This run uses the ASAP7 PDK with modified .lib files. The gates' delay, capacitance and power values were changed, so the results differ from those of the original ASAP7. The other PDK files (.lef, .gds, wire RC) are unchanged.

[src/rtl/dbchecker_ctrl_master.sv]
// AXI-Lite initiator for the DBChecker control port: one command in, one AXI-Lite transaction out, one response back.
// Optional hung-slave watchdog enabled by defining DBC_CTRL_TIMEOUT_EN.
module dbchecker_ctrl_master #(
    parameter int          ADDR_WIDTH     = 32,
    parameter int          DATA_WIDTH     = 32,
    parameter logic [2:0]  PROT           = 3'b000,
    parameter int          TIMEOUT_CYCLES = 1024
) (
    input  logic                      clock,
    input  logic                      reset,
    input  logic                      cmd_valid,
    output logic                      cmd_ready,
    input  logic                      cmd_write,
    input  logic [ADDR_WIDTH-1:0]     cmd_addr,
    input  logic [DATA_WIDTH-1:0]     cmd_wdata,
    input  logic [DATA_WIDTH/8-1:0]   cmd_wstrb,
    output logic                      rsp_valid,
    input  logic                      rsp_ready,
    output logic [DATA_WIDTH-1:0]     rsp_rdata,
    output logic [1:0]                rsp_resp,
    output logic                      rsp_timeout,
    output logic [ADDR_WIDTH-1:0]     m_axil_ctrl_awaddr,
    output logic [2:0]                m_axil_ctrl_awprot,
    output logic                      m_axil_ctrl_awvalid,
    input  logic                      m_axil_ctrl_awready,
    output logic [DATA_WIDTH-1:0]     m_axil_ctrl_wdata,
    output logic [DATA_WIDTH/8-1:0]   m_axil_ctrl_wstrb,
    output logic                      m_axil_ctrl_wvalid,
    input  logic                      m_axil_ctrl_wready,
    input  logic [1:0]                m_axil_ctrl_bresp,
    input  logic                      m_axil_ctrl_bvalid,
    output logic                      m_axil_ctrl_bready,
    output logic [ADDR_WIDTH-1:0]     m_axil_ctrl_araddr,
    output logic [2:0]                m_axil_ctrl_arprot,
    output logic                      m_axil_ctrl_arvalid,
    input  logic                      m_axil_ctrl_arready,
    input  logic [DATA_WIDTH-1:0]     m_axil_ctrl_rdata,
    input  logic [1:0]                m_axil_ctrl_rresp,
    input  logic                      m_axil_ctrl_rvalid,
    output logic                      m_axil_ctrl_rready
);
    localparam int SW = DATA_WIDTH / 8;

    typedef enum logic [2:0] {IDLE, WR, WB, RA, RD, RSP} state_t;

    state_t                state, state_nx;
    logic [ADDR_WIDTH-1:0] addr_q;
    logic [DATA_WIDTH-1:0] wdata_q, rdata_q;
    logic [SW-1:0]         wstrb_q;
    logic [1:0]            resp_q;
    logic                  aw_done, w_done, timeout_q;
    logic                  abort;

`ifdef DBC_CTRL_TIMEOUT_EN
    logic [15:0] wd_cnt;

    // Only IDLE leads into WR/RA, so clearing in IDLE is clearing on entry.
    always_ff @(posedge clock) begin
        if (reset)                   wd_cnt <= '0;
        else if (state == IDLE)      wd_cnt <= '0;
        else if (state != RSP)       wd_cnt <= wd_cnt + 16'd1;
    end

    assign abort = (state inside {WR, WB, RA, RD}) && (wd_cnt == 16'(TIMEOUT_CYCLES - 1));
`else
    assign abort = 1'b0;
`endif

    always_ff @(posedge clock) begin
        if (reset) state <= IDLE;
        else       state <= state_nx;
    end

    always_comb begin
        state_nx            = state;
        cmd_ready           = 1'b0;
        rsp_valid           = 1'b0;
        m_axil_ctrl_awvalid = 1'b0;
        m_axil_ctrl_wvalid  = 1'b0;
        m_axil_ctrl_bready  = 1'b0;
        m_axil_ctrl_arvalid = 1'b0;
        m_axil_ctrl_rready  = 1'b0;
        case (state)
            IDLE: begin
                cmd_ready = 1'b1;
                if (cmd_valid) state_nx = cmd_write ? WR : RA;
            end
            WR: begin
                m_axil_ctrl_awvalid = !aw_done;
                m_axil_ctrl_wvalid  = !w_done;
                if ((aw_done || m_axil_ctrl_awready) && (w_done || m_axil_ctrl_wready))
                    state_nx = WB;
            end
            WB: begin
                m_axil_ctrl_bready = 1'b1;
                if (m_axil_ctrl_bvalid) state_nx = RSP;
            end
            RA: begin
                m_axil_ctrl_arvalid = 1'b1;
                if (m_axil_ctrl_arready) state_nx = RD;
            end
            RD: begin
                m_axil_ctrl_rready = 1'b1;
                if (m_axil_ctrl_rvalid) state_nx = RSP;
            end
            RSP: begin
                rsp_valid = 1'b1;
                if (rsp_ready) state_nx = IDLE;
            end
            default: state_nx = IDLE;
        endcase
        // Watchdog abort wins over any handshake seen in the same cycle
        if (abort) state_nx = RSP;
    end

    always_ff @(posedge clock) begin
        if (reset) begin
            addr_q    <= '0;
            wdata_q   <= '0;
            wstrb_q   <= '0;
            rdata_q   <= '0;
            resp_q    <= '0;
            aw_done   <= 1'b0;
            w_done    <= 1'b0;
            timeout_q <= 1'b0;
        end else begin
            case (state)
                IDLE: if (cmd_valid) begin
                    addr_q    <= cmd_addr;
                    wdata_q   <= cmd_wdata;
                    wstrb_q   <= cmd_wstrb;
                    rdata_q   <= '0;
                    resp_q    <= 2'b00;
                    aw_done   <= 1'b0;
                    w_done    <= 1'b0;
                    timeout_q <= 1'b0;
                end
                WR: begin
                    if (m_axil_ctrl_awready) aw_done <= 1'b1;
                    if (m_axil_ctrl_wready)  w_done  <= 1'b1;
                end
                WB: if (m_axil_ctrl_bvalid) resp_q <= m_axil_ctrl_bresp;
                RD: if (m_axil_ctrl_rvalid) begin
                    rdata_q <= m_axil_ctrl_rdata;
                    resp_q  <= m_axil_ctrl_rresp;
                end
                default: ;
            endcase
            if (abort) begin
                rdata_q   <= '0;
                resp_q    <= 2'b10;
                timeout_q <= 1'b1;
            end
        end
    end

    assign m_axil_ctrl_awaddr = addr_q;
    assign m_axil_ctrl_araddr = addr_q;
    assign m_axil_ctrl_awprot = PROT;
    assign m_axil_ctrl_arprot = PROT;
    assign m_axil_ctrl_wdata  = wdata_q;
    assign m_axil_ctrl_wstrb  = wstrb_q;
    assign rsp_rdata          = rdata_q;
    assign rsp_resp           = resp_q;
    // Never set in the default build, so it reduces to a constant 0
    assign rsp_timeout        = timeout_q;

endmodule

[config.mk]
export PLATFORM = asap7
export DESIGN_NAME = dbchecker_ctrl_master
export DESIGN_NICKNAME = d
export VERILOG_FILES = /design/src/rtl/dbchecker_ctrl_master.sv
export SDC_FILE = /design/constraint.sdc
export NUM_CORES = 1
export LEC_CHECK = 0
export ABC_AREA = 1
export BUFFER_PORTS_ARGS = -buffer_cell BUFx4_ASAP7_75t_R
export CORE_MARGIN = 1.2
export CORE_UTILIZATION = 45
export CORNER = TC
export CTS_BUF_LIST = BUFx4_ASAP7_75t_R BUFx8_ASAP7_75t_R BUFx16f_ASAP7_75t_R
export CTS_CLUSTER_SIZE = 12
export DETAILED_ROUTE_END_ITERATION = 6
export GPL_ROUTABILITY_DRIVEN = 0
export HOLD_SLACK_MARGIN = 12.0
export PLACE_DENSITY = 0.83
export SLEW_MARGIN = 30
export SYNTH_ARGS = -nofsm -noshare
export SYNTH_HDL_FRONTEND = slang
export SYNTH_SLANG_ARGS = --single-unit
export TC_NLDM_LIB_FILES = /design/modified/asap7sc7p5t_AO_RVT_TT_nldm_211120.lib /design/modified/asap7sc7p5t_INVBUF_RVT_TT_nldm_220122.lib /design/modified/asap7sc7p5t_OA_RVT_TT_nldm_211120.lib /design/modified/asap7sc7p5t_SIMPLE_RVT_TT_nldm_211120.lib /design/modified/asap7sc7p5t_SEQ_RVT_TT_nldm_220123.lib
[constraint.sdc]
# times in ps, capacitances in fF
create_clock -name clock -period 440 [get_ports clock]
set_input_delay 88 -clock clock [delete_from_list [all_inputs] [get_ports clock]]
set_output_delay 88 -clock clock [all_outputs]
set_load 0.5 [all_outputs]
[asap7_excerpts/config.mk]
# From asap7/config.mk (excerpt)
# The design's config.mk overrides what is set with ?=.
export DONT_USE_CELLS          = *x1p*_ASAP7* *xp*_ASAP7*
export DONT_USE_CELLS          += SDF* ICG*
export IO_PLACER_H             ?= M4
export IO_PLACER_V             ?= M5
export MIN_ROUTING_LAYER       ?= M2
export MIN_CLK_ROUTING_LAYER   ?= M4
export MAX_ROUTING_LAYER       ?= M7
[asap7_excerpts/tech.lef]
# From asap7/lef/asap7_tech_1x_201209.lef (excerpt)
LAYER M2
  TYPE ROUTING ;
  DIRECTION HORIZONTAL ;
  WIDTH 0.018 ;
  PITCH 0.045 0.036 ;
END M2
LAYER M3
  TYPE ROUTING ;
  DIRECTION VERTICAL ;
  PITCH 0.036 ;
  WIDTH 0.018 ;
END M3
LAYER M4
  TYPE ROUTING ;
  DIRECTION HORIZONTAL ;
  PITCH 0.048 ;
  WIDTH 0.024 ;
END M4
LAYER M5
  TYPE ROUTING ;
  DIRECTION VERTICAL ;
  PITCH 0.048 ;
  WIDTH 0.024 ;
END M5
LAYER M6
  TYPE ROUTING ;
  DIRECTION HORIZONTAL ;
  PITCH 0.064 ;
  WIDTH 0.032 ;
END M6
LAYER M7
  TYPE ROUTING ;
  DIRECTION VERTICAL ;
  PITCH 0.064 ;
  WIDTH 0.032 ;
  TYPE ROUTING ;
  DIRECTION VERTICAL ;
END M7
# From asap7/lef/asap7sc7p5t_28_R_1x_220121a.lef (excerpt)
SITE asap7sc7p5t
  CLASS CORE ;
  SIZE 0.054 BY 0.270 ;
END asap7sc7p5t
[asap7_excerpts/setRC.tcl]
# From asap7/setRC.tcl (excerpt)
# kohm/um and fF/um, for estimates until the routed wires are extracted.
set_layer_rc -layer M2 -resistance 4.62311E-02 -capacitance 1.84542E-01
set_layer_rc -layer M3 -resistance 3.63251E-02 -capacitance 1.53955E-01
set_layer_rc -layer M4 -resistance 2.03083E-02 -capacitance 1.89434E-01
set_layer_rc -layer M5 -resistance 1.93005E-02 -capacitance 1.71593E-01
set_layer_rc -layer M6 -resistance 1.18619E-02 -capacitance 1.76146E-01
set_layer_rc -layer M7 -resistance 1.25311E-02 -capacitance 1.47030E-01
set_wire_rc -signal -resistance 3.23151E-02 -capacitance 1.73323E-01
set_wire_rc -clock -resistance 5.13971E-02 -capacitance 1.44549E-01
[asap7_excerpts/modified/cells.lib]
/* Modified .lib (not the original ASAP7 values) */
/* Excerpt of the modified library that the flow read. It holds, for a selection of cell families,
   the type with the most instances after synthesis of run 1. It also covers part of the worst setup
   path after synthesis of run 1. Some of that path's arcs have their delay table, with only the
   index points near the path's slews and loads. Where several tables fit an arc's edges, the
   slowest sets its delay; tables that set no delay on this path are left out. The other tables are
   samples, cut to their first index points. Units and nominal conditions, the same in each file,
   are given once. Everything else is left out. */
/* /design/modified/asap7sc7p5t_AO_RVT_TT_nldm_211120.lib (modified) */
library (asap7sc7p5t_AO_RVT_TT_nldm_211120) {
  delay_model : table_lookup;
  capacitive_load_unit (1,ff);
  leakage_power_unit : "1pW";
  time_unit : "1ps";
  voltage_unit : "1V";
  nom_voltage : 0.7;
  lu_table_template (delay_template_7x7_x1) {
    variable_1 : input_net_transition;
    variable_2 : total_output_net_capacitance;
  }
  power_lut_template (power_template_7x7_x1) {
    variable_1 : input_transition_time;
    variable_2 : total_output_net_capacitance;
  }
  cell (AOI21x1_ASAP7_75t_R) {
    area : 0.11664;
    leakage_power () {
      value : 241.222;
    }
    pin (Y) {
      direction : output;
      function : "(!A1 * !B) + (!A2 * !B)";
      timing () {
        related_pin : "B";
        timing_sense : negative_unate;
        timing_type : combinational;
        when : "(A1 * !A2)";
        cell_rise (delay_template_7x7_x1) {
          index_1 ("20, 40, 80");
          index_2 ("0.36, 0.72, 1.44");
          values ( \
            "14.1233, 16.071, 19.3569", \
            "18.1846, 20.7036, 25.1557", \
            "23.4415, 26.8907, 32.8144" \
          );
        }
      }
      internal_power () {
        related_pin : "B";
        when : "(!A1 * !A2)";
        rise_power (power_template_7x7_x1) {
          index_1 ("5, 10, 20");
          index_2 ("0.36, 0.72, 1.44");
          values ( \
            "0.175023, 0.177747, 0.18107", \
            "0.171059, 0.174446, 0.177511", \
            "0.170878, 0.170836, 0.1719" \
          );
        }
      }
    }
    pin (A1) {
      direction : input;
      capacitance : 1.16815;
      rise_capacitance : 1.15377;
      fall_capacitance : 1.16815;
    }
    pin (A2) {
      direction : input;
      capacitance : 1.01145;
      rise_capacitance : 1.01145;
      fall_capacitance : 1.01059;
    }
    pin (B) {
      direction : input;
      capacitance : 1.19109;
      rise_capacitance : 1.19109;
      fall_capacitance : 1.18902;
    }
  }
}
/* /design/modified/asap7sc7p5t_INVBUF_RVT_TT_nldm_220122.lib (modified) */
library (asap7sc7p5t_INVBUF_RVT_TT_nldm_211120) {
  lu_table_template (delay_template_7x7_x1) {
    variable_1 : input_net_transition;
    variable_2 : total_output_net_capacitance;
  }
  cell (BUFx2_ASAP7_75t_R) {
    area : 0.0729;
    leakage_power () {
      value : 225.103;
    }
    pin (Y) {
      direction : output;
      function : "A";
      timing () {
        related_pin : "A";
        timing_sense : positive_unate;
        timing_type : combinational;
        cell_rise (delay_template_7x7_x1) {
          index_1 ("20, 40, 80");
          index_2 ("11.52, 23.04");
          values ( \
            "40.8879, 62.6211", \
            "46.2431, 67.9204", \
            "53.4195, 75.1481" \
          );
        }
      }
    }
    pin (A) {
      direction : input;
      capacitance : 0.534279;
      rise_capacitance : 0.534279;
      fall_capacitance : 0.53423;
    }
  }
  cell (BUFx6f_ASAP7_75t_R) {
    area : 0.1458;
    pin (Y) {
      direction : output;
      function : "A";
      timing () {
        related_pin : "A";
        timing_sense : positive_unate;
        timing_type : combinational;
        cell_rise (delay_template_7x7_x1) {
          index_1 ("10, 20, 40, 80");
          index_2 ("11.52, 23.04");
          values ( \
            "21.9402, 29.4895", \
            "25.0544, 32.597", \
            "29.9043, 37.4845", \
            "36.5429, 44.1329" \
          );
        }
      }
    }
    pin (A) {
      direction : input;
      capacitance : 1.20287;
      rise_capacitance : 1.20169;
      fall_capacitance : 1.20287;
    }
  }
  cell (INVx1_ASAP7_75t_R) {
    area : 0.04374;
    leakage_power () {
      value : 117.154;
    }
    pin (Y) {
      direction : output;
      function : "!A";
      timing () {
        related_pin : "A";
        timing_sense : negative_unate;
        timing_type : combinational;
        cell_rise (delay_template_7x7_x1) {
          index_1 ("5, 10, 20");
          index_2 ("2.88, 5.76, 11.52");
          values ( \
            "9.81256, 16.9946, 31.3054", \
            "10.9071, 18.1049, 32.4081", \
            "13.3337, 20.4482, 34.6763" \
          );
        }
      }
    }
    pin (A) {
      direction : input;
      capacitance : 0.440149;
      rise_capacitance : 0.440149;
      fall_capacitance : 0.439949;
    }
  }
}
/* /design/modified/asap7sc7p5t_OA_RVT_TT_nldm_211120.lib (modified) */
library (asap7sc7p5t_OA_RVT_TT_nldm_211120) {
  lu_table_template (delay_template_7x7_x1) {
    variable_1 : input_net_transition;
    variable_2 : total_output_net_capacitance;
  }
  power_lut_template (power_template_7x7_x1) {
    variable_1 : input_transition_time;
    variable_2 : total_output_net_capacitance;
  }
  cell (OAI21x1_ASAP7_75t_R) {
    area : 0.11664;
    leakage_power () {
      value : 205.925;
    }
    pin (Y) {
      direction : output;
      function : "(!A1 * !A2) + (!B)";
      timing () {
        related_pin : "B";
        timing_sense : negative_unate;
        timing_type : combinational;
        when : "(!A1 * A2)";
        cell_fall (delay_template_7x7_x1) {
          index_1 ("20, 40, 80");
          index_2 ("0.72, 1.44");
          values ( \
            "11.052, 13.3556", \
            "14.2209, 17.3047", \
            "18.3815, 22.5528" \
          );
        }
      }
      internal_power () {
        related_pin : "B";
        when : "(!A1 * A2)";
        rise_power (power_template_7x7_x1) {
          index_1 ("5, 10");
          index_2 ("0.72, 1.44");
          values ( \
            "0.323015, 0.326485", \
            "0.313606, 0.31989" \
          );
        }
      }
    }
    pin (A1) {
      direction : input;
      capacitance : 1.13465;
      rise_capacitance : 1.13465;
      fall_capacitance : 1.11899;
    }
    pin (A2) {
      direction : input;
      capacitance : 0.971547;
      rise_capacitance : 0.971547;
      fall_capacitance : 0.97147;
    }
    pin (B) {
      direction : input;
      capacitance : 1.2757;
      rise_capacitance : 1.27352;
      fall_capacitance : 1.2757;
    }
  }
}
/* /design/modified/asap7sc7p5t_SIMPLE_RVT_TT_nldm_211120.lib (modified) */
library (asap7sc7p5t_SIMPLE_RVT_TT_nldm_211120) {
  lu_table_template (delay_template_7x7_x1) {
    variable_1 : input_net_transition;
    variable_2 : total_output_net_capacitance;
  }
  cell (AND2x2_ASAP7_75t_R) {
    area : 0.08748;
    leakage_power () {
      value : 316.048;
    }
    pin (Y) {
      direction : output;
      function : "(A * B)";
      timing () {
        related_pin : "A";
        timing_sense : positive_unate;
        timing_type : combinational;
        cell_rise (delay_template_7x7_x1) {
          index_1 ("5, 10");
          index_2 ("1.44, 2.88, 5.76");
          values ( \
            "15.6973, 18.5918, 23.6209", \
            "16.6758, 19.5616, 24.61" \
          );
        }
      }
    }
    pin (A) {
      direction : input;
      capacitance : 0.497826;
      rise_capacitance : 0.497826;
      fall_capacitance : 0.484206;
    }
    pin (B) {
      direction : input;
      capacitance : 0.542112;
      rise_capacitance : 0.541806;
      fall_capacitance : 0.542112;
    }
  }
  cell (NAND2x1_ASAP7_75t_R) {
    area : 0.08748;
    leakage_power () {
      value : 112.22;
    }
    pin (Y) {
      direction : output;
      function : "(!A) + (!B)";
      timing () {
        related_pin : "A";
        timing_sense : negative_unate;
        timing_type : combinational;
        cell_rise (delay_template_7x7_x1) {
          index_1 ("5, 10, 20");
          index_2 ("0.72, 1.44, 2.88");
          values ( \
            "6.64134, 8.53843, 12.2386", \
            "7.7392, 9.69856, 13.3864", \
            "10.0804, 12.0029, 15.7364" \
          );
        }
      }
    }
    pin (A) {
      direction : input;
      capacitance : 0.990183;
      rise_capacitance : 0.990183;
      fall_capacitance : 0.953971;
    }
    pin (B) {
      direction : input;
      capacitance : 0.990331;
      rise_capacitance : 0.988843;
      fall_capacitance : 0.990331;
    }
  }
  cell (NOR2x1_ASAP7_75t_R) {
    area : 0.08748;
    leakage_power () {
      value : 161.664;
    }
    pin (Y) {
      direction : output;
      function : "(!A * !B)";
      timing () {
        related_pin : "A";
        timing_sense : negative_unate;
        timing_type : combinational;
        cell_rise (delay_template_7x7_x1) {
          index_1 ("5, 10, 20");
          index_2 ("0.72, 1.44, 2.88");
          values ( \
            "6.45732, 8.40936, 12.2549", \
            "7.50346, 9.4709, 13.3364", \
            "9.16443, 11.3537, 15.24" \
          );
        }
      }
    }
    pin (A) {
      direction : input;
      capacitance : 0.741006;
      rise_capacitance : 0.71317;
      fall_capacitance : 0.741006;
    }
    pin (B) {
      direction : input;
      capacitance : 0.752713;
      rise_capacitance : 0.752713;
      fall_capacitance : 0.750885;
    }
  }
  cell (TIELOx1_ASAP7_75t_R) {
    area : 0.04374;
    leakage_power () {
      value : 4.13897;
    }
    pin (L) {
      direction : output;
      function : "0";
    }
  }
}
/* /design/modified/asap7sc7p5t_SEQ_RVT_TT_nldm_220123.lib (modified) */
library (asap7sc7p5t_SEQ_RVT_TT_nldm_220123) {
  lu_table_template (delay_template_7x7) {
    variable_1 : input_net_transition;
    variable_2 : total_output_net_capacitance;
  }
  power_lut_template (passive_power_template_7x1) {
    variable_1 : input_transition_time;
  }
  cell (DFFHQNx1_ASAP7_75t_R) {
    area : 0.2916;
    leakage_power () {
      value : 425.013;
    }
    pin (QN) {
      direction : output;
      function : "IQN";
      timing () {
        related_pin : "CLK";
        timing_sense : non_unate;
        timing_type : rising_edge;
        cell_rise (delay_template_7x7) {
          index_1 ("5, 10, 20");
          index_2 ("0.72, 1.44, 2.88");
          values ( \
            "36.5708, 40.3716, 46.562", \
            "37.9168, 41.722, 47.9137", \
            "40.4583, 44.2645, 50.4555" \
          );
        }
      }
    }
    pin (CLK) {
      direction : input;
      capacitance : 0.43201;
      rise_capacitance : 0.431765;
      fall_capacitance : 0.43201;
      internal_power () {
        when : "(!D * !QN)";
        fall_power (passive_power_template_7x1) {
          index_1 ("5, 10, 20");
          values ( \
            "0.413163, 0.410692, 0.406444" \
          );
        }
      }
    }
    pin (D) {
      direction : input;
      capacitance : 0.508528;
      rise_capacitance : 0.508528;
      fall_capacitance : 0.505692;
    }
    ff (IQN,IQNN) {
      clocked_on : "CLK";
      next_state : "!D";
    }
  }
}
# results with the modified .lib
## Use of the excerpt's cells after synthesis of run 1

Cells by type:

| library cell | number | area (µm²) |
|---|---|---|
| INVx1 | 121 | 5.293 |
| DFFHQNx1 | 107 | 31.201 |
| AOI21x1 | 91 | 10.614 |
| OAI21x1 | 90 | 10.498 |
| BUFx2 | 52 | 3.791 |
| NAND2x1 | 45 | 3.937 |
| NOR2x1 | 44 | 3.849 |
| AND2x2 | 34 | 2.974 |
| BUFx6f | 14 | 2.041 |
| TIELOx1 | 1 | 0.044 |
| types not in the excerpt (10) | 52 | 7.786 |
| total | 651 | 82.027 |

## Cell delays on the worst setup path before layout of run 1

Ideal clock, no wire load.

| launch | value |
|---|---|
| path kind | input-to-reg |
| arrival at the input port | 88.0 ps |

Arcs:

| library cell | timing arc | transitions | slew at the input (ps) | fanout | output load (fF) | arc delay (ps) |
|---|---|---|---|---|---|---|
| INVx1 | A to Y | fall to rise | 0.0 | 6 | 5.21 | 14.5 |
| BUFx6f | A to Y | rise to rise | 30.0 | 10 | 12.00 | 27.8 |
| BUFx2 | A to Y | rise to rise | 21.1 | 10 | 12.45 | 42.9 |
| OAI21x1 | B to Y | rise to fall | 55.0 | 1 | 1.19 | 18.1 |
| AOI21x1 | B to Y | fall to rise | 20.1 | 1 | 0.51 | 15.0 |

| end of the path | value |
|---|---|
| arrival | 206.2 ps |
| data required time | 423.6 ps |
| setup slack | 217.4 ps |

# results with the modified .lib
==> summary.md, run 1 <==
| Metric | Value |
|---|---|
| Initial core utilization | `46.1%` |
| Root Driver | `BUFx4` |
| Area of the multi-input gates | `37.4 um^2` |
| Avg Cell Area, Syn | `0.126 um^2` |
| Final WL | `1760 um` |
| Yosys Warn Count | `1` |
| Port Buf Inserts | `254` |
| Static Leak | `176 nW` |
| Slew @ Worst Pin | `228 ps` |
| Fillers | `888` |
| Final ANT Viol Nets | `0` |
| Clk sink count | `107` |
| Peak supply drop | `4.25 mV` |
| Hold Vio Cnt, Final | `0` |
| CTS-repair resized insts | `0` |
| Place WS | `88.1 ps` |
| H-tree levels | `3` |
| P&R area growth vs syn | `28.7%` |
| Critical path launch point type | `flop` |
| Worst Path Arrival | `384 ps` |
| CTS tree | `built` |
| Commonest non-fill, non-tap cell in the layout | `BUFx4` |
| Final nets | `962` |
| Commonest cells after routing, fill and taps aside | `BUFx4 (263), INVx1 (120), DFFHQNx1 (107)` |
| Iteration-0 DRC Markers | `113` |
| Post-route M2 wirelength | `677 um` |
| Remaining DRCs | `0` |
| Vias in the first global route | `5482` |
| Num CTS Buffers | `9` |
| Std-Cell Rows | `49` |
| Vias | `5663` |
| R2R depth | `6` |
| Proportion of layout cells with a drive suffix above 1 | `38.1%` |
| Hpwl dp | `1450 um` |
| Top post-synthesis cells by area | `DFFHQNx1 (38%), AOI21x1 (13%), OAI21x1 (13%)` |
| Worst slew margin | `28.8%` |
| Layout Skew | `4.19 ps` |
| 1st-pass router iterations | `2` |
| Via density | `5.97` |
| Tmin final | `334 ps` |
| Ports | `262` |
| Die Wd | `15.9 um` |
| Dpl cells | `935` |
| Status | `complete, no violations` |
| Pwr per Cell Area | `9270 mW/mm^2` |
| Ant diodes | `0` |
| Core area | `178 um^2` |
| Post-Syn Area | `82.0 um^2` |
| Global-route wire length before repair | `2730 um` |
| Wire per inst | `1.85 um` |
| Vert. Die Dim | `15.9 um` |
| Pin count of the biggest net entering global routing | `111` |
| Critical Path Fanout Max | `110` |
| Max-slew violations | `0` |
| Register area | `31.2 um^2` |
| Synth area leader | `DFFHQNx1` |
| Top cell type's share of synthesized area | `38.0%` |
| RSZ-0062 raised after global routing | `no` |
| Hold buffers post-CTS | `0` |
| Gate Count Post-Synth | `651` |
| CTS max path bufs | `2` |
| Crit. End Element | `flop` |
| Total negative slack | `0 ps` |
| # setup viols final | `0` |
| Fin worst setup slack | `106 ps` |
| Maxcap violations | `0` |
| Die footprint | `253 um^2` |
| #FFs+latches synth | `107` |
| Finished Layout Cells | `949` |
| Critical path class | `reg -> reg` |
| WP data required | `490 ps` |
| Setup Buffers After CTS | `0` |
| Synth unique cells | `20` |
| WL M3 | `695 um` |
| Clock Latency Late Sink | `62 ps` |
| Worst-path clk slew | `29 ps` |
| All-Layer GR Usage | `8.48%` |
| Sequential share of the synthesized area | `38.0%` |
| Crit share post-route | `76.0%` |
| Total gr overflow | `0` |
| Max Clock Freq | `2.99 GHz` |
| Hold path depth | `1` |
| Hold Crit Class | `reg -> reg` |
| Routed wl M4 | `278 um` |
## path summary, 6_finish.rpt
check	startpoint	endpoint	slack, ps
setup / recovery	state[2]$_SDFFE_PP0P_	m_axil_ctrl_araddr[24]$_SDFFE_PP0P_	106
hold / removal	m_axil_ctrl_araddr[10]$_SDFFE_PP0P_	m_axil_ctrl_araddr[10]$_SDFFE_PP0P_	42
setup reg to reg	state[2]$_SDFFE_PP0P_	m_axil_ctrl_araddr[24]$_SDFFE_PP0P_	106
hold reg to reg	m_axil_ctrl_araddr[10]$_SDFFE_PP0P_	m_axil_ctrl_araddr[10]$_SDFFE_PP0P_	42
## critical path: stages (launching register included)
cell	delay, ps
DFFHQNx1	67
INVx2	20
NOR2x2	12
NAND2x2	41
BUFx10	64
OAI21x1	27
AOI21x1	19
## through the flow
stage / instance area, um^2 / hold WS [ps] / total power [mW] / util [%]
after floorplan: 82.3 / 41.7 / 0.726 / -
after global placement: 104 / 42.8 / 0.853 / 58.3
after detailed placement: 104 / 43.3 / 0.859 / 58.3
after CTS: 106 / 42.8 / 0.988 / 59.3
after global routing: 106 / 43.4 / 1.02 / 59.3
final: 106 / 42.1 / 0.979 / 59.3
## cells in the mapped netlist
cell,number
AND2x2,34
AO21x1,3
AOI21x1,91
BUFx12f,6
BUFx2,52
BUFx3,5
BUFx4f,1
BUFx6f,14
DFFHQNx1,107
INVx1,121
INVx2,3
NAND2x1,45
NAND2x2,2
NAND3x1,5
NOR2x1,44
NOR2x2,12
NOR3x1,13
OAI21x1,90
OAI22x1,2
TIELOx1,1
## cells by family (layout without fill, tap and decap cells)
group / after synthesis / after routing / share of synthesized area, %
compound gates: 186 / 186 / 26.4
buf+inv: 202 / 396 / 16.4
flops: 107 / 107 / 38.0
other cells: 1 / 7 / 0.0533
simple gates: 155 / 155 / 19.1
## where the power goes
part / switching (mW) / internal, mW
Clock: 0.0922 / 0.0434
Combinational: 0.271 / 0.232
Sequential: 0.0472 / 0.292
## layout make-up
| cell class | instances | area share (%) |
|---|---|---|
| multi-input combinational | 341 | 35.4 |
| clock inverter | 5 | 0.912 |
| clock buffer | 9 | 0.870 |
| tie | 7 | 0.290 |
| inverter | 124 | 5.19 |
| timing repair buffer | 258 | 25.1 |
| sequential | 107 | 29.6 |
| tap | 98 | 2.71 |
## routing by layer
layer | global-route usage (%) | part of all wire (%)
M2 | 19.2 | 39
M3 | 14.4 | 40
M4 | 5.43 | 16
M7 | 0 | 0
M5 | 2.92 | 6.0
M6 | 0 | 0
## sequential cells by signal, indices dropped and copies added, names as in the netlist
register,count
m_axil_ctrl_wdata,32
rsp_rdata,32
state,3
m_axil_ctrl_wstrb,4
aw_done,1
m_axil_ctrl_araddr,32
w_done,1
rsp_resp,2
Note: power is estimated with default switching activity, not from simulation.
==> run 2, diff against run 1 <==
Settings changed: PLACE_DENSITY 0.83 to 0.86.
Clock period 440 ps to 290 ps, I/O delays scaled along.
# results with the modified .lib
==> summary.md, run 2 (synthesized netlist as in run 1, its figures left out) <==
| Metric | Value |
|---|---|
| WP buf/inv | `2 (unchanged)` |
| Setup Buffers After CTS | `0 (unchanged)` |
| Pwr per Cell Area | `14300 mW/mm^2 (+54%)` |
| Port Buf Inserts | `254 (unchanged)` |
| Clk sink count | `107 (unchanged)` |
| Crit. End Element | `output pin` |
| Die footprint | `253 um^2 (unchanged)` |
| CTS-repair resized insts | `0 (unchanged)` |
| Iteration-0 DRC Markers | `78 (-31%)` |
| 1st-pass router iterations | `2 (unchanged)` |
| Vias in the first global route | `5502 (+0.36%)` |
| Max Clock Freq | `3.78 GHz` |
| Std-Cell Rows | `49 (unchanged)` |
| All-Layer GR Usage | `8.39% (-0.087 points)` |
| Ports | `262 (unchanged)` |
| Worst Path Arrival | `207 ps (-178 ps)` |
| Core area | `178 um^2 (unchanged)` |
| Critical Path Fanout Max | `6 (-95%)` |
| Worst slew margin | `43.0% (+14 points)` |
| Final nets | `970 (+0.83%)` |
| WP data required | `232 ps (-258 ps)` |
| Status | `complete, no violations` |
| Static Leak | `179 nW (+2.0%)` |
| Wire per inst | `1.82 um (-1.9%)` |
| Tmin final | `265 ps` |
| H-tree levels | `3 (unchanged)` |
| Root Driver | `BUFx4` |
| Hold buffers post-CTS | `0 (unchanged)` |
| Initial core utilization | `46.1% (unchanged)` |
| Worst-path clk slew | `31 ps (+2 ps)` |
| Num CTS Buffers | `9 (unchanged)` |
| Commonest cells after routing, fill and taps aside | `BUFx4 (263), INVx1 (120), DFFHQNx1 (107)` |
| Layout Skew | `4.98 ps (+0.794 ps)` |
| Total negative slack | `0 ps (unchanged)` |
| Hold Crit Class | `in -> reg` |
| Hpwl dp | `1440 um (-0.37%)` |
| P&R area growth vs syn | `30.4%` |
| Final hold slack | `20.4 ps (-21.7 ps)` |
| Final WL | `1740 um (-0.85%)` |
| # setup viols final | `0 (unchanged)` |
| Maxcap violations | `0 (unchanged)` |
| Vert. Die Dim | `15.9 um (unchanged)` |
| Crit share post-route | `91.2%` |
| Total gr overflow | `0 (unchanged)` |
| Critical path class | `reg -> out` |
| Vias | `5751 (+1.6%)` |
| Crit path cell chain | `INVx1, NAND3x1, NOR2x1, BUFx4` |
| Commonest non-fill, non-tap cell in the layout | `BUFx4` |
| Max-slew violations | `0 (unchanged)` |
| Proportion of layout cells with a drive suffix above 1 | `38.8% (+0.72 points)` |
| RSZ-0062 raised after global routing | `no` |
| Slew @ Worst Pin | `182 ps (-45.7 ps)` |
| Pin count of the biggest net entering global routing | `63 (-43%)` |
| CTS max path bufs | `2 (unchanged)` |
| Via density | `6.00 (+0.49%)` |
| Ant diodes | `0 (unchanged)` |
| Register area | `31.2 um^2 (unchanged)` |
| Critical path launch point type | `flop` |
| Power, Total | `1.53 mW (+57%)` |
| Global-route wire length before repair | `2730 um (-0.11%)` |
| Hold Vio Cnt, Final | `0 (unchanged)` |
| CTS tree | `built` |
| Clock Latency Late Sink | `63 ps (about the same)` |
| Crit path max-delay family | `flip-flops` |
| Slowest cell delay on critical path | `66 ps (about the same)` |
| Peak supply drop | `6.53 mV (+54%)` |
| Die Wd | `15.9 um (unchanged)` |
| Slowest CP cell | `DFFHQNx1` |
| Area of the multi-input gates | `37.4 um^2 (unchanged)` |
| Remaining DRCs | `0 (unchanged)` |
| Final ANT Viol Nets | `0 (unchanged)` |
| Fillers | `904 (+1.8%)` |
-- run 2: cell types whose count changed in the layout (fill, tap and decap cells not counted) --
cell          before  now
BUFx3              2    8
CKINVDCx6p67       1    0
CKINVDCx8          1    0
BUFx10             1    2
CKINVDCx5p33       0    1
CKINVDCx10         0    2
INVx5              2    1
BUFx6f             1    2
BUFx8              0    2
-- run 2: layer usage --
metal / vias up / wire length, um / track usage [%]
M1: 2362 / - / -
M4: 103 / 330 / 5.96
M2: 2904 / 645 / 18.5
M7: - / 0 / 0
M5: 0 / 101 / 3.14
M3: 382 / 666 / 14.0
M6: 0 / 0 / 0
-- run 2: power by group --
group          internal, mW  total, mW  switching [mW]
logic                 0.363      0.778           0.415
registers             0.443      0.515          0.0717
clock network        0.0900      0.239           0.149
total                 0.896       1.53           0.636
-- run 2: path summary, 6_finish.rpt --
kind,cells past startpoint,slack (ps),to,startpoint
max reg2reg,6,51,m_axil_ctrl_wdata[5]$_SDFFE_PP0P_,state[2]$_SDFFE_PP0P_
min reg2reg,1,42,m_axil_ctrl_wstrb[1]$_SDFFE_PP0P_,m_axil_ctrl_wstrb[1]$_SDFFE_PP0P_
min,3,20,m_axil_ctrl_wdata[3]$_SDFFE_PP0P_,cmd_wdata[3]
max,4,25,m_axil_ctrl_awvalid,state[0]$_SDFFE_PP0P_
-- run 2: cell type report --
cell class | instances | area share [%]
inverter | 124 | 5.12
multi-input combinational | 341 | 34.9
sequential | 107 | 29.2
timing repair buffer | 266 | 25.5
tap | 98 | 2.67
clock buffer | 11 | 1.19
clock inverter | 5 | 1.13
tie | 7 | 0.286
-- run 2: stage by stage --
| step | area, um^2 | worst slack, ps | util, % | std cells |
|---|---|---|---|---|
| after floorplan | 82.3 | 97.4 | - | 657 |
| after global placement | 105 | 61.7 | 58.8 | 943 |
| after detailed placement | 105 | 57.4 | 58.8 | 943 |
| after CTS | 107 | 22.1 | 60.2 | 959 |
| after global routing | 107 | 14.7 | 60.2 | 959 |
| final | 107 | 25.4 | 60.2 | 959 |
-- run 2: worst min-delay path, cell delays in order --
cell and delay [ps]:
BUFx4 21, OAI21x1 11, AOI21x1 9
==> run 3, diff against run 2 <==
Settings changed: ABC_CLOCK_PERIOD_IN_PS set to 290, PLACE_DENSITY 0.86 to unset, PLACE_DENSITY_LB_ADDON set to 0.3.
# results with the modified .lib
==> summary.md, run 3 (synthesized netlist as in run 1, its figures left out) <==
| Metric | Value |
|---|---|
| Place WS | `43.6 ps (-13.8 ps)` |
| CTS tree | `built` |
| Critical Path Fanout Max | `5 (-1)` |
| Routed wl M4 | `243 um (-26%)` |
| Net Sw Frac | `41.2% (-0.34 points)` |
| Critical path launch point type | `flop` |
| Final nets | `970 (unchanged)` |
| Worst Path Arrival | `209 ps (+2 ps)` |
| Hpwl dp | `1500 um (+3.9%)` |
| Core area | `178 um^2 (unchanged)` |
| Die footprint | `253 um^2 (unchanged)` |
| Pin count of the biggest net entering global routing | `62 (-1.6%)` |
| Worst-path clk slew | `28 ps (-3 ps)` |
| Peak supply drop | `4.64 mV (-29%)` |
| Post-layout util | `59.9% (-0.24 points)` |
| Register area | `31.2 um^2 (unchanged)` |
| Root Driver | `BUFx4` |
| Crit. End Element | `output pin` |
| Fin worst setup slack | `23.1 ps (-2.31 ps)` |
| Final WL | `1790 um (+2.5%)` |
| Area of the multi-input gates | `37.4 um^2 (unchanged)` |
| Worst slew margin | `45.7% (+2.7 points)` |
| Layout Skew | `4.54 ps (-0.444 ps)` |
| WL M3 | `761 um (+14%)` |
| Final ANT Viol Nets | `0 (unchanged)` |
| Tmin final | `267 ps (+2.31 ps)` |
| CTS-repair resized insts | `0 (unchanged)` |
| NetSw | `0.622 mW (-2.2%)` |
| Wire per inst | `1.87 um (+2.6%)` |
| Iteration-0 DRC Markers | `154 (+97%)` |
| Max-slew violations | `0 (unchanged)` |
| # setup viols final | `0 (unchanged)` |
| Pwr per Cell Area | `14200 mW/mm^2 (-1.0%)` |
| Clock Power Share | `14.5% (-1.1 points)` |
| Slew @ Worst Pin | `174 ps (-8.58 ps)` |
| Crit path cell chain | `INVx1, NAND2x1, NOR2x1, BUFx4` |
| Remaining DRCs | `0 (unchanged)` |
| Crit share post-route | `92.0% (+0.80 points)` |
| Max Clock Freq | `3.75 GHz (-0.86%)` |
| Std-Cell Rows | `49 (unchanged)` |
| Total gr overflow | `0 (unchanged)` |
| Post-route M2 wirelength | `676 um (+4.8%)` |
| Combinational Power Share | `51.3% (+0.5 points)` |
| Hold Vio Cnt, Final | `0 (unchanged)` |
| Vias in the first global route | `5721 (+4.0%)` |
| Slowest cell delay on critical path | `63 ps (-2 ps)` |
| Fillers | `925 (+2.3%)` |
| Sequential share of power | `34.2% (+0.6 points)` |
| Slowest CP cell | `DFFHQNx1` |
| Dpl cells | `943 (unchanged)` |
| Static Leak | `178 nW (-0.60%)` |
| Initial core utilization | `46.1% (unchanged)` |
| WP data required | `232 ps (about the same)` |
| P&R area growth vs syn | `29.9%` |
| Port Buf Inserts | `254 (unchanged)` |
| Finished Layout Cells | `958 (-0.10%)` |
| Final hold slack | `20.9 ps (+0.515 ps)` |
| Critical path class | `reg -> out` |
| Clock Latency Late Sink | `63 ps (about the same)` |
| Num CTS Buffers | `9 (unchanged)` |
| Ports | `262 (unchanged)` |
| Clk sink count | `107 (unchanged)` |
| Die Wd | `15.9 um (unchanged)` |
| GR M4 Demand/Resource | `4.94% (-1.0 points)` |
| All-Layer GR Usage | `8.70% (+0.31 points)` |
| Global-route wire length before repair | `2830 um (+3.7%)` |
| Most Crowded Layer GR | `M2` |
| Global routing usage on M2 | `18.7% (+0.17 points)` |
| Total negative slack | `0 ps (unchanged)` |
| Status | `complete, no violations` |
| Setup Buffers After CTS | `0 (unchanged)` |
| Via density | `5.98 (-0.31%)` |
| Hold buffers post-CTS | `0 (unchanged)` |
| Proportion of layout cells with a drive suffix above 1 | `38.6% (-0.19 points)` |
| Vert. Die Dim | `15.9 um (unchanged)` |
| GRT M3 Usage | `15.9% (+1.9 points)` |
| 1st-pass router iterations | `3 (+1)` |
| Hold Crit Class | `in -> reg` |
| Pint | `0.889 mW (-0.86%)` |
| Commonest non-fill, non-tap cell in the layout | `BUFx4` |
| Ant diodes | `0 (unchanged)` |
| CTS max path bufs | `2 (unchanged)` |
| Maxcap violations | `0 (unchanged)` |
| RSZ-0062 raised after global routing | `no` |
| H-tree levels | `3 (unchanged)` |
| Commonest cells after routing, fill and taps aside | `BUFx4 (263), INVx1 (121), DFFHQNx1 (107)` |
| Vias | `5727 (-0.42%)` |
==> run 3: changes by cell type in the layout (fill, tap and decap cells not counted) <==
| cell | delta |
|---|---|
| BUFx6f | +2 |
| CKINVDCx10 | -2 |
| BUFx10 | -1 |
| BUFx3 | -1 |
| CKINVDCx6p67 | +1 |
| INVx1 | +1 |
| INVx3 | +1 |
| INVx4 | -1 |
| INVx5 | -1 |
==> run 3: power groups by stage <==
| stage | sequential, mW | combinational [mW] | clock, mW |
|---|---|---|---|
| finish | 0.517 | 0.776 | 0.218 |
| global route | 0.524 | 0.823 | 0.237 |
| CTS | 0.517 | 0.788 | 0.224 |
| detailed placement | 0.533 | 0.786 | 0 |
| global placement | 0.529 | 0.775 | 0 |
| floorplan | 0.517 | 0.585 | 0 |
==> run 3: per-stage QoR <==
step,area (um^2),power (mW)
after floorplan,82.3,1.10
after global placement,105,1.30
after detailed placement,105,1.32
after CTS,107,1.53
after global routing,107,1.58
final,107,1.51
==> run 3: layer usage <==
| layer | vias to the layer above | share of wire, % |
|---|---|---|
| M7 | - | 0 |
| M6 | 0 | 0 |
| M5 | 0 | 5.9 |
| M4 | 117 | 14 |
| M3 | 369 | 43 |
| M2 | 2880 | 38 |
| M1 | 2361 | - |
==> run 3: final cells by class <==
class	count	share of cell area [%]
multi-input combinational	341	35.0
clock inverter	4	0.739
tap	98	2.68
inverter	124	5.14
timing repair buffer	266	25.6
tie	7	0.287
clock buffer	11	1.19
sequential	107	29.3
==> run 3: final timing paths <==
| kind | startpoint | endpoint | slack, ps | depth (start not counted) |
|---|---|---|---|---|
| max | state[1]$_SDFFE_PP0P_ | m_axil_ctrl_bready | 23 | 4 |
| min | cmd_addr[30] | m_axil_ctrl_araddr[30]$_SDFFE_PP0P_ | 21 | 3 |
| max reg2reg | state[0]$_SDFFE_PP0P_ | rsp_rdata[27]$_SDFFE_PP0P_ | 39 | 8 |
| min reg2reg | m_axil_ctrl_araddr[30]$_SDFFE_PP0P_ | m_axil_ctrl_araddr[30]$_SDFFE_PP0P_ | 42 | 1 |
==> run 3: critical path: cells and delay by family, from the launching register on <==
family	cells	cell delay, ps
flip-flops	1	63
buffers and inverters	2	46
AND/OR/NAND/NOR	2	36
